`config.mk`:
```
export PLATFORM = asap7
export DESIGN_NAME = instr_prefetch_buffer
export DESIGN_NICKNAME = d
export VERILOG_FILES = /design/src/rtl/fetch_pkg.sv /design/src/rtl/fetch_byte_fifo.sv /design/src/rtl/instr_prefetch_buffer.sv
export SDC_FILE = /design/constraint.sdc
export NUM_CORES = 1
export LEC_CHECK = 0
export ABC_AREA = 1
export BUFFER_PORTS_ARGS = -buffer_cell BUFx2_ASAP7_75t_R
export CORE_MARGIN = 1.5
export CORE_UTILIZATION = 40
export CORNER = WC
export DETAILED_ROUTE_END_ITERATION = 8
export GPL_TIMING_DRIVEN = 0
export PLACE_DENSITY = 0.64
export SETUP_SLACK_MARGIN = 40.0
export SYNTH_ARGS = -nofsm -noshare
export SYNTH_HDL_FRONTEND = slang
export SYNTH_SLANG_ARGS = --single-unit
```
`constraint.sdc`:
```
# times in ps, capacitances in fF
create_clock -name clk -period 680 [get_ports clk]
set_input_delay 68 -clock clk [delete_from_list [all_inputs] [get_ports clk]]
set_output_delay 68 -clock clk [all_outputs]
set_load 2 [all_outputs]
```
`src/rtl/fetch_pkg.sv`:
```
// Shared constants and types for the instruction prefetch buffer.
package fetch_pkg;

  localparam int unsigned BYTE_W = 8;

  typedef logic [BYTE_W-1:0] byte_t;

  localparam logic [1:0] CONSUME_NONE = 2'd0;
  localparam logic [1:0] CONSUME_ONE  = 2'd1;
  localparam logic [1:0] CONSUME_TWO  = 2'd2;

  // Bytes actually retired: a request larger than what is presented is clipped.
  function automatic logic [1:0] clamp_pop(input logic [1:0] req, input logic [1:0] avail);
    return (req > avail) ? avail : req;
  endfunction

endpackage

```
`src/rtl/fetch_byte_fifo.sv`:
```
// Circular byte buffer with single-byte push, 0..2-byte pop and synchronous flush.
module fetch_byte_fifo #(
  parameter int unsigned DATA_W = 8,
  parameter int unsigned DEPTH  = 4
) (
  input  logic                         clk,
  input  logic                         rst_n,
  input  logic                         i_push,
  input  logic [DATA_W-1:0]            i_push_data,
  input  logic [1:0]                   i_pop,
  input  logic                         i_flush,
  output logic [DATA_W-1:0]            o_rd0,
  output logic [DATA_W-1:0]            o_rd1,
  output logic [$clog2(DEPTH):0]       o_count
);

  localparam int unsigned PTR_W = $clog2(DEPTH);
  localparam int unsigned CNT_W = PTR_W + 1;

  logic [DATA_W-1:0] r_mem [DEPTH];
  logic [PTR_W-1:0]  r_rd_ptr;
  logic [PTR_W-1:0]  r_wr_ptr;
  logic [CNT_W-1:0]  r_count;
  logic [PTR_W-1:0]  w_rd_ptr1;

  // Storage carries no reset; reads are gated by the count.
  always_ff @(posedge clk) begin
    if (i_push) begin
      r_mem[r_wr_ptr] <= i_push_data;
    end
  end

  always_ff @(posedge clk or negedge rst_n) begin
    if (!rst_n) begin
      r_rd_ptr <= '0;
      r_wr_ptr <= '0;
      r_count  <= '0;
    end else if (i_flush) begin
      r_rd_ptr <= '0;
      r_wr_ptr <= '0;
      r_count  <= '0;
    end else begin
      if (i_push) begin
        r_wr_ptr <= r_wr_ptr + PTR_W'(1);
      end
      r_rd_ptr <= r_rd_ptr + PTR_W'(i_pop);
      r_count  <= r_count + CNT_W'(i_push) - CNT_W'(i_pop);
    end
  end

  assign w_rd_ptr1 = r_rd_ptr + PTR_W'(1);
  assign o_rd0     = (r_count != '0)          ? r_mem[r_rd_ptr]  : '0;
  assign o_rd1     = (r_count >= CNT_W'(2))   ? r_mem[w_rd_ptr1] : '0;
  assign o_count   = r_count;

endmodule

```
`src/rtl/instr_prefetch_buffer.sv`:
```
// Sequential ROM prefetcher feeding up to two bytes per cycle to decode, with redirect.
module instr_prefetch_buffer
  import fetch_pkg::*;
#(
  parameter int unsigned      DATA_W     = 8,
  parameter int unsigned      ADDR_W     = 8,
  parameter int unsigned      DEPTH      = 4,
  parameter logic [ADDR_W-1:0] RESET_ADDR = '0
) (
  input  logic              clk,
  input  logic              reset,
  output logic              rom_req,
  output logic [ADDR_W-1:0] rom_address,
  input  logic [DATA_W-1:0] rom_data,
  output logic [DATA_W-1:0] opcode1,
  output logic [DATA_W-1:0] opcode2,
  output logic [1:0]        out_count,
  output logic [ADDR_W-1:0] head_pc,
  input  logic [1:0]        consume,
  input  logic              redirect,
  input  logic [ADDR_W-1:0] redirect_addr,
  output logic              consume_err
);

  localparam int unsigned CNT_W = $clog2(DEPTH) + 1;
  localparam int unsigned OCC_W = CNT_W + 1;

  logic [ADDR_W-1:0] r_fetch_pc;
  logic [ADDR_W-1:0] r_head_pc;
  logic              r_inflight;
  logic              r_consume_err;

  logic [CNT_W-1:0]  w_fifo_count;
  logic [OCC_W-1:0]  w_occupancy;
  logic [1:0]        w_out_count;
  logic [1:0]        w_pop;
  logic              w_push;
  logic              w_req;
  logic              w_over;
  logic [DATA_W-1:0] w_rd0;
  logic [DATA_W-1:0] w_rd1;

  // Slots already promised to an in-flight read count as occupied.
  assign w_occupancy = OCC_W'(w_fifo_count) + OCC_W'(r_inflight);
  assign w_req       = reset & ~redirect & (w_occupancy < OCC_W'(DEPTH));

  assign w_out_count = (w_fifo_count >= CNT_W'(2)) ? CONSUME_TWO : 2'(w_fifo_count);
  assign w_over      = ~redirect & (consume > w_out_count);
  assign w_pop       = redirect ? CONSUME_NONE : clamp_pop(consume, w_out_count);
  assign w_push      = r_inflight & ~redirect;

  fetch_byte_fifo #(
    .DATA_W (DATA_W),
    .DEPTH  (DEPTH)
  ) u_fifo (
    .clk         (clk),
    .rst_n       (reset),
    .i_push      (w_push),
    .i_push_data (rom_data),
    .i_pop       (w_pop),
    .i_flush     (redirect),
    .o_rd0       (w_rd0),
    .o_rd1       (w_rd1),
    .o_count     (w_fifo_count)
  );

  always_ff @(posedge clk or negedge reset) begin
    if (!reset) begin
      r_fetch_pc    <= RESET_ADDR;
      r_head_pc     <= RESET_ADDR;
      r_inflight    <= 1'b0;
      r_consume_err <= 1'b0;
    end else begin
      r_inflight <= w_req;
      if (redirect) begin
        r_fetch_pc <= redirect_addr;
        r_head_pc  <= redirect_addr;
      end else begin
        if (w_req) begin
          r_fetch_pc <= r_fetch_pc + ADDR_W'(1);
        end
        r_head_pc <= r_head_pc + ADDR_W'(w_pop);
      end
      if (w_over) begin
        r_consume_err <= 1'b1;
      end
    end
  end

  assign rom_req     = w_req;
  assign rom_address = r_fetch_pc;
  assign opcode1     = w_rd0;
  assign opcode2     = w_rd1;
  assign out_count   = w_out_count;
  assign head_pc     = r_head_pc;
  assign consume_err = r_consume_err;

endmodule
```
==> flow_metrics.tcl, run 1 <==
set metrics [dict create \
    status "finished clean" \
    drv_cap 0 \
    layout.nets 487 \
    path_cells "BUFx2, INVx2, NOR2x1, INVx1, OA21x2, OA21x2, BUFx2" \
    ir_drop_mv 2.71 \
    ys_warn_count 1 \
    gp_congestion 0.528 \
    cts_resized 0 \
    port_buffers 55 \
    relSlewSlack_pct 43.6 \
    synth_area_leaders "DFFASRHQNx1 (20%), DFFHQNx1 (19%), NOR2x1 (13%)" \
    syn2layout_area_growth_pct 20.4 \
    start_util_pct 40.9 \
    syn_area_sq_um 48.4 \
    cp.arrival_ps 527 \
    slowest_delay_ps 84 \
    path_class "reg -> out" \
    dr.pass1.iters 2 \
    period_share_pct 87.5 \
    period_needed_ps 595 \
    multiInputGateArea_sq_um 26.2 \
    finalHoldViolations 0 \
    setup-tns-final_ps 0 \
    hold_slack_ps 6.88 \
    drt-initial-drc-count 71 \
    clock_latency_ps 91 \
    yosysTopAreaCell "DFFASRHQNx1" \
    cts_num_sinks 57 \
    grt_first_pass_wirelength_microns 1700 \
    rows 40 \
    synthCells 375 \
    powerDensity_nw_per_um2 7320 \
    grt_use_total_pct 6.81 \
    synth_seq_area_share_pct 38.9 \
    cellLeakagePower_uw 0.639 \
    skew_ps 6.75 \
    fin_area_sq_um 58.3 \
    vias 3584 \
    finalPower_uw 427 \
    seq_area_sq_um 18.8 \
    syn_avg_cell_area_sq_um 0.129 \
    worstMarginPinSlew_ps 181 \
    crit_family "buffers and inverters" \
    cpMaxStageDelayCell "DFFASRHQNx1" \
    die_y_microns 14.0 \
    wl_microns 1070 \
    cts_buffers 9 \
    async_flop_share_pct 43.9 \
    routed_via_density 6.52 \
    ctsRootBufferMaster "BUFx4" \
    clk_pin_slew_ps 33 \
    place_area_sq_um 55.8 \
    layout-drive-gt1-share_pct 32.6 \
    cts_setup_buffers 0 \
    postCtsHoldBufs 0 \
    diodes 0 \
    cts_tree "done" \
    cts_buffer_depth 2 \
    rsz0062_at_grt "no" \
    maxSlewViolCount 0 \
    die-area_sq_um 196 \
    hpwl_microns 783 \
    grt_overflow 0 \
    grt_pass1_vias 3296 \
    fillCellCount 645 \
    fin_util_pct 49.2 \
    path_buf_inv 4 \
    io_pins 57 \
    fp.coreArea_sq_um 118 \
    critical_path_required_ps 612 \
    end_kind "output port" \
    cp_max_fo 10 \
    synth.top_cell.area_share_pct 19.6 \
    grt_max_degree 27 \
    wire_per_inst_microns 1.95 \
    synthFlopType "DFFHQNx1" \
    hp-class "in -> async" \
    crit_path_start_kind "flop" \
    fmax_mhz 1680 \
    finalSetupViolCount 0 \
    synth_seq_cells 57 \
    ant_nets 0 \
    drc 0 \
    die_x_microns 14.0 \
    synth.distinct_cells 30 \
    htree_levels 3 \
]
## worst paths after layout
kind	startpoint	to	slack (ps)	cells after the start
worst max-delay path	u_fifo.r_rd_ptr[0]	opcode2[7]	85	7
worst min-delay path	reset	head_pc[0]	7	1
worst max register to register	u_fifo.o_count[2]	u_fifo.o_count[2]	148	10
worst min register to register	consume_err	consume_err	101	2
max in group asynchronous	reset	u_fifo.o_count[0]	630	1
min in group clk	redirect_addr[4]	head_pc[4]	10	3
## synth_stat cells, types with 4 or more instances
master,number
AND2x2,10
INVx1,34
AOI211x1,4
OAI22x1,4
AND3x1,8
NAND2x1,14
AOI21x1,14
DFFHQNx1,32
OAI21x1,16
XOR2x2,12
INVx2,4
AO21x1,60
OA21x2,27
DFFASRHQNx1,25
BUFx2,12
NOR2x1,72
OA211x2,4
BUFx3,5
## placed cells by master, fill, tap and decap left out, drive strengths merged
cell / netlist / layout
AND2: 11 / 11
OAI21: 16 / 16
AOI211: 4 / 4
AO21: 62 / 62
OA211: 4 / 4
OAI22: 4 / 4
DFFHQN: 32 / 32
BUF: 19 / 89
NAND2: 15 / 15
XNOR2: 1 / 1
OA21: 27 / 27
AO221: 2 / 2
NOR2: 72 / 72
XOR2: 12 / 12
DFFASRHQN: 25 / 25
NOR3: 3 / 3
AND3: 8 / 8
FA: 1 / 1
INV: 39 / 40
TIEHI: 1 / 25
OR3: 3 / 3
AOI21: 14 / 14
## final cells by class
| type | count | area share (%) |
|---|---|---|
| repair buffers | 55 | 6.88 |
| clock inverters | 1 | 0.125 |
| tie cells | 25 | 1.88 |
| multi-input cells | 259 | 44.9 |
| well taps | 80 | 4.00 |
| inverters | 39 | 3.08 |
| flip-flops and latches | 57 | 32.3 |
| clock buffers | 15 | 4.15 |
| plain buffers | 19 | 2.70 |
## worst register-to-register path, stage by stage (launching register included)
cell,delay (ps)
DFFASRHQNx1,121
NAND2x2,65
AO21x2,51
NOR2x1,36
XOR2x2,61
AND2x2,34
INVx3,15
FAx1,36
XOR2x2,47
OAI21x1,18
AOI21x1,22
## through the flow
stage / instances / worst slack [ps]
global route: 550 / 63.0
finish: 550 / 85.1
floorplan: 399 / 173
global placement: 534 / 148
detailed placement: 534 / 142
CTS: 550 / 89.2
## power by group
part / internal [uW] / switching [uW] / total, uW
Combinational: 105 / 102 / 208
Sequential: 110 / 22.2 / 133
Clock: 55.8 / 30.4 / 86.2
Total: 271 / 155 / 427
## kinds of logic (layout without fill, tap and decap cells)
family,after synthesis,after routing,share of synthesized area (%)
and+or+nand+nor,112,112,20.9
buffers and inverters,58,129,6.96
AOI/OAI and AO/OA,133,133,28.4
adders and majority gates,1,1,0.422
xor gates and xnor gates,13,13,4.31
DFF,57,57,38.9
other,1,25,0.0904
## state kept, by name (all words and copies together), names as in the netlist
register	count
consume_err	1
head_pc	8
r_inflight	1
rom_address	8
u_fifo.o_count	3
u_fifo.r_mem	32
u_fifo.r_rd_ptr	2
u_fifo.r_wr_ptr	2
## per-layer routing
| layer | vias to the layer above | GRT usage, % | routed length, microns |
|---|---|---|---|
| M6 | 0 | 0 | 0 |
| M7 | - | 0 | 0 |
| M3 | 204 | 13.2 | 505 |
| M1 | 1385 | - | - |
| M5 | 0 | 1.86 | 30 |
| M2 | 1958 | 15.9 | 437 |
| M4 | 37 | 2.42 | 99 |
No activity file was read; power rests on OpenSTA's default activity.
==> inputs of run 2 (changes only) <==
Settings changed: ABC_AREA 1 to default.
==> run 2 against run 1 <==
  * First-iteration DRC count is 30% higher
  * Sequential power hardly changed
  * Combinational power is 2% higher
  * Global-route usage is 0.079 points higher
  * Via count is 3.6% higher
  * Critical endpoint is now opcode1[6]
  * Core utilization is 0.30 points lower
  * Routed wire length is 2.1% higher
  * Worst hold slack worse by 1.8 ps
==> flow_metrics.tcl, run 2 <==
set metrics [dict create \
    status "finished clean" \
    gp_congestion 0.560 \
    syn_area_sq_um 48.9 \
    rsz0062_at_grt "no" \
    drv_cap 0 \
    cts_setup_buffers 0 \
    wl_microns 1100 \
    maxSlewViolCount 0 \
    drt-initial-drc-count 92 \
    cp.arrival_ps 501 \
    synth-xor-area-share_pct 3.28 \
    drc 0 \
    rows 40 \
    synth_area_leaders "DFFASRHQNx1 (19%), DFFHQNx1 (19%), AO21x1 (8.0%)" \
    synth_seq_cells 57 \
    syn2layout_area_growth_pct 18.9 \
    cp_max_fo 10 \
    hpwl_microns 794 \
    synth_seq_area_share_pct 38.4 \
    wire_per_inst_microns 1.95 \
    cts_buffers 9 \
    finalPower_uw 409 \
    cts_tree "done" \
    path_cells "BUFx2, BUFx2, NAND2x1, OA211x2, OA21x2, BUFx2" \
    ctsRootBufferMaster "BUFx4" \
    synth_simple_gate_area_share_pct 21.6 \
    postCtsHoldBufs 0 \
    fmax_mhz 1760 \
    fp.coreArea_sq_um 119 \
    synth.distinct_cells 34 \
    cpMaxStageDelayCell "DFFASRHQNx1" \
    die_y_microns 14.1 \
    grt_overflow 0 \
    worstMarginPinSlew_ps 179 \
    syn_avg_cell_area_sq_um 0.127 \
    synthFlopType "DFFHQNx1" \
    die_x_microns 14.1 \
    die-area_sq_um 198 \
    crit_path_start_kind "flop" \
    hp-class "in -> async" \
    start_util_pct 41.1 \
    path_common_cell "BUFx2" \
    finalSetupViolCount 0 \
    synthCells 385 \
    synth.top_cell.area_share_pct 19.4 \
    final_cell_mix "BUFx2 (85), AO21x1 (45), INVx1 (44)" \
    final_common_cell "BUFx2" \
    async_flop_share_pct 43.9 \
    end_kind "output port" \
    clk_pin_slew_ps 31 \
    cts_num_sinks 57 \
    layout-drive-gt1-share_pct 40.1 \
    clock_latency_ps 92 \
    port_buffers 56 \
    cts_resized 0 \
    routed_via_density 6.62 \
    grt_use_total_pct 6.89 \
    largest_reg_flops 32 \
    period_needed_ps 569 \
    top_register "u_fifo.r_mem" \
    grt_max_degree 27 \
    finalHoldViolations 0 \
    relSlewSlack_pct 44.0 \
    powerDensity_nw_per_um2 7020 \
    synth_compound_area_share_pct 27.4 \
    path_class "reg -> out" \
    grt_first_pass_wirelength_microns 1700 \
    grt_pass1_vias 3455 \
    cts_buffer_depth 2 \
    ir_drop_mv 3.97 \
    synth_comb_area_leader "compound AO/OA/AOI/OAI gates" \
    period_share_pct 83.7 \
    synthAdderAreaFrac_pct 0.417 \
    yosysTopAreaCell "DFFASRHQNx1" \
    critical_path_required_ps 612 \
    ant_nets 0 \
    layout.nets 498 \
    slowest_delay_ps 106 \
    htree_levels 3 \
    ys_warn_count 1 \
    io_pins 57 \
    cellLeakagePower_uw 0.620 \
    dr.pass1.iters 4 \
    synth_most_common_cell "AO21x1" \
    diodes 0 \
    skew_ps 5.27 \
    setup-tns-final_ps 0 \
    vias 3713 \
    yosys-top-cells-count "AO21x1 (45), INVx1 (44), NAND2x1 (40)" \
]
==> run 2: changes by cell type after synthesis, moves of 5 or more <==
cell     delta
OAI21x1    -12
NAND2x1    +26
NOR2x1     -41
OA211x2    +27
OR2x2       +5
AO32x1      +5
INVx1      +10
AOI21x1    -11
XOR2x2     -11
BUFx2      +14
AO21x1     -15
XNOR2x2     +8
==> run 2: kinds of logic after synthesis <==
kind of cell | Yosys count
AOI/OAI and AO/OA | 127
xor gates and xnor gates | 10
adders and majority gates | 1
buffers and inverters | 74
DFF | 57
other | 1
and+or+nand+nor | 115
==> run 2: through the flow <==
step                instances  instance area (sq um)  hold WS [ps]  utilization [%]  worst slack (ps)
floorplan                 409                   50.0          39.8                -               154
global placement          545                   56.4          97.2             47.4               123
detailed placement        545                   56.4          97.9             47.4               117
CTS                       561                   58.2          3.21             48.9               112
global route              561                   58.2          3.18             48.9              93.8
finish                    561                   58.2          5.09             48.9               111
==> run 2: critical path: cells and delay by family (launching register included) <==
family / cells / cell delay (ps)
AO/OA/AOI/OAI: 2 / 94
buffers and inverters: 3 / 185
flip-flops: 1 / 106
AND/OR/NAND/NOR: 1 / 21
==> run 2: final cells by class <==
class	instances	area [sq um]
repair buffers	56	4.08
clock buffers	15	1.72
well taps	80	2.33
flip-flops and latches	57	18.8
fillers	659	60.8
multi-input cells	253	25.8
plain buffers	30	2.36
inverters	44	1.92
clock inverters	1	0.0729
tie cells	25	1.09
==> run 2: path summary, 6_finish.rpt <==
| check | startpoint | end | slack [ps] | cells after the start |
|---|---|---|---|---|
| hold reg to reg | u_fifo.r_mem[3][3] | u_fifo.r_mem[3][3] | 98 | 2 |
| hold / removal | reset | rom_address[6] | 5 | 1 |
| max in group asynchronous | reset | head_pc[7] | 633 | 1 |
| setup reg to reg | u_fifo.o_count[0] | u_fifo.o_count[2] | 120 | 9 |
| setup / recovery | u_fifo.r_rd_ptr[0] | opcode1[6] | 111 | 6 |
| min in group clk | redirect_addr[6] | head_pc[6] | 11 | 2 |
==> run 2: power by group <==
group          total, uW  internal (uW)  switching [uW]
Sequential           132            108            24.4
Combinational        213            116            96.1
Clock               63.9           35.7            28.1
==> run 2: per-layer routing <==
metal	wire length, microns	global-route usage (%)	vias up
M7	0	0	-
M6	0	0	0
M5	43	2.39	0
M4	80	2.89	53
M3	535	13.5	181
M2	437	15.0	2021
M1	-	-	1458
==> inputs of run 3 (changes only) <==
Settings changed: ABC_AREA from default to 1.
Clock period 680 ps to 590 ps, I/O delays scaled along.
==> run 3 against run 2 <==
  * Die area down 0.89%
  * Worst setup slack worse by 50 ps
  * Clock power up 55%
  * Sequential cell count unchanged
  * First-iteration DRC count down 21%
  * Design area up 1.0%
  * Global-route usage down 0.079 points
  * Worst hold slack worse by 0.65 ps
  * Sequential share of layout area down 0.33 points
  * Combinational power up 14%
  * Core utilization up 0.75 points
  * Largest cell class unchanged
==> flow_metrics.tcl, run 3 (synthesized netlist as in run 1, its figures left out) <==
set metrics [dict create \
    status "finished clean" \
    grt_first_pass_wirelength_microns 1700 \
    path_buf_inv 3 \
    cp_max_fo 10 \
    top_usage_layer "M2" \
    crit_family "buffers and inverters" \
    grt_pass1_vias 3298 \
    diodes 0 \
    critical_path_required_ps 531 \
    cts_num_sinks 57 \
    powerDensity_nw_per_um2 8420 \
    hpwl_microns 783 \
    clock_latency_ps 90 \
    die_y_microns 14.0 \
    grt_max_degree 27 \
    gp_congestion 0.528 \
    relSlewSlack_pct 43.8 \
    fillCellCount 634 \
    multiInputGateArea_sq_um 26.3 \
    cellLeakagePower_uw 0.651 \
    finalHoldViolations 0 \
    drv_cap 0 \
    worstMarginPinSlew_ps 180 \
    hp-class "in -> reg" \
    clk_pin_slew_ps 33 \
    end_kind "output port" \
    finalPower_uw 495 \
    routed_via_density 6.54 \
    drt-initial-drc-count 73 \
    period_needed_ps 529 \
    htree_levels 3 \
    wl_microns 1080 \
    grt_use_total_pct 6.81 \
    top_register "u_fifo.r_mem" \
    largest_reg_flops 32 \
    vias 3624 \
    die_x_microns 14.0 \
    ctsRootBufferMaster "BUFx4" \
    cp.arrival_ps 470 \
    dr_wl_m3_microns 503 \
    use_m4_pct 2.38 \
    fin_area_sq_um 58.8 \
    skew_ps 6.51 \
    path_cells "BUFx3, INVx3, NOR2x2, NOR2x1, OA211x2, AOI211x1, BUFx2" \
    rsz0062_at_grt "no" \
    final_cell_mix "NOR2x1 (70), BUFx2 (69), AO21x1 (60)" \
    grtUsagem3_pct 13.1 \
    dr.pass1.iters 2 \
    cts_buffers 9 \
    grt_overflow 0 \
    use_m2_pct 15.9 \
    path_class "reg -> out" \
    start_util_pct 40.9 \
    wl_m4_microns 96 \
    period_share_pct 89.7 \
    crit_path_start_kind "flop" \
    cts_buffer_depth 2 \
    port_buffers 55 \
    drc 0 \
    fmax_mhz 1890 \
    fp.coreArea_sq_um 118 \
    ir_drop_mv 3.13 \
    layout.nets 491 \
    maxSlewViolCount 0 \
    place_area_sq_um 55.8 \
    cts_tree "done" \
    wire_per_inst_microns 1.94 \
    setup-tns-final_ps 0 \
    io_pins 57 \
    rows 40 \
    cpMaxStageDelayCell "DFFASRHQNx1" \
    layout-drive-gt1-share_pct 34.0 \
    ant_nets 0 \
    m2_length_microns 446 \
    seq_area_sq_um 18.8 \
    final_common_cell "NOR2x1" \
    syn2layout_area_growth_pct 21.5 \
    slowest_delay_ps 84 \
    die-area_sq_um 196 \
    finalSetupViolCount 0 \
]
-- run 3: cell types whose count changed in the layout (fill, tap and decap cells not counted), moves of 8 or more --
cell and change:
AO21x1 +15, AOI21x1 +11, BUFx2 -16, INVx1 -12, NAND2x1 -26, NOR2x1 +39
OA211x2 -27, OAI21x1 +12, XNOR2x2 -8, XOR2x2 +11
-- run 3: final timing paths --
| kind | start | to | slack [ps] | cells past startpoint |
|---|---|---|---|---|
| setup / recovery | u_fifo.r_rd_ptr[0] | opcode2[2] | 61 | 7 |
| hold / removal | rom_data[6] | u_fifo.r_mem[1][6] | 4 | 2 |
| setup reg to reg | u_fifo.o_count[2] | u_fifo.o_count[2] | 83 | 10 |
| hold reg to reg | consume_err | consume_err | 101 | 2 |
| max in group asynchronous | reset | u_fifo.o_count[0] | 526 | 2 |
| min in group asynchronous | reset | rom_address[2] | 22 | 2 |
-- run 3: worst reg2reg max path, stage by stage, from the launching register on --
cell and delay [ps]:
DFFASRHQNx1 122, NAND2x2 46, AO21x2 45, NOR2x1 35
XOR2x2 61, AND2x2 34, INVx3 15, FAx1 36
XOR2x2 47, OAI21x1 18, AOI21x1 22
-- run 3: routing by layer --
metal	vias to the layer above	share of wire, %
M1	1393	-
M2	2002	41
M3	192	47
M4	37	8.9
M5	0	2.8
M6	0	0
M7	-	0
-- run 3: per-stage QoR --
step	setup slack [ps]	utilization (%)	cells	hold WS, ps
floorplan	83.0	-	399	30.8
global placement	57.8	47.1	534	99.5
detailed placement	52.4	47.1	534	99.3
CTS	41.1	49.5	552	1.76
global route	40.1	49.7	554	0.110
finish	60.9	49.7	554	4.44
-- run 3: where the power goes --
group | total [uW] | switching (uW) | internal [uW]
Combinational | 243 | 120 | 123
Sequential | 153 | 25.7 | 127
Clock | 99.2 | 34.8 | 64.3
-- run 3: layout make-up --
cell class / count / area share [%]
clock inverters: 1 / 0.124
multi-input cells: 259 / 44.7
well taps: 80 / 3.97
inverters: 39 / 3.15
repair buffers: 59 / 7.31
clock buffers: 15 / 4.12
tie cells: 25 / 1.86
plain buffers: 19 / 2.78
flip-flops and latches: 57 / 32.0
-- run 3: what timing repair did --
action / in CTS / in global routing
setup buffers: 0 / 1
pin swaps: 0 / 1
setup endpoints to repair: 10 / 11
hold buffers: 2 / 1
hold endpoints to repair: 12 / 3
resized for setup: 6 / 3
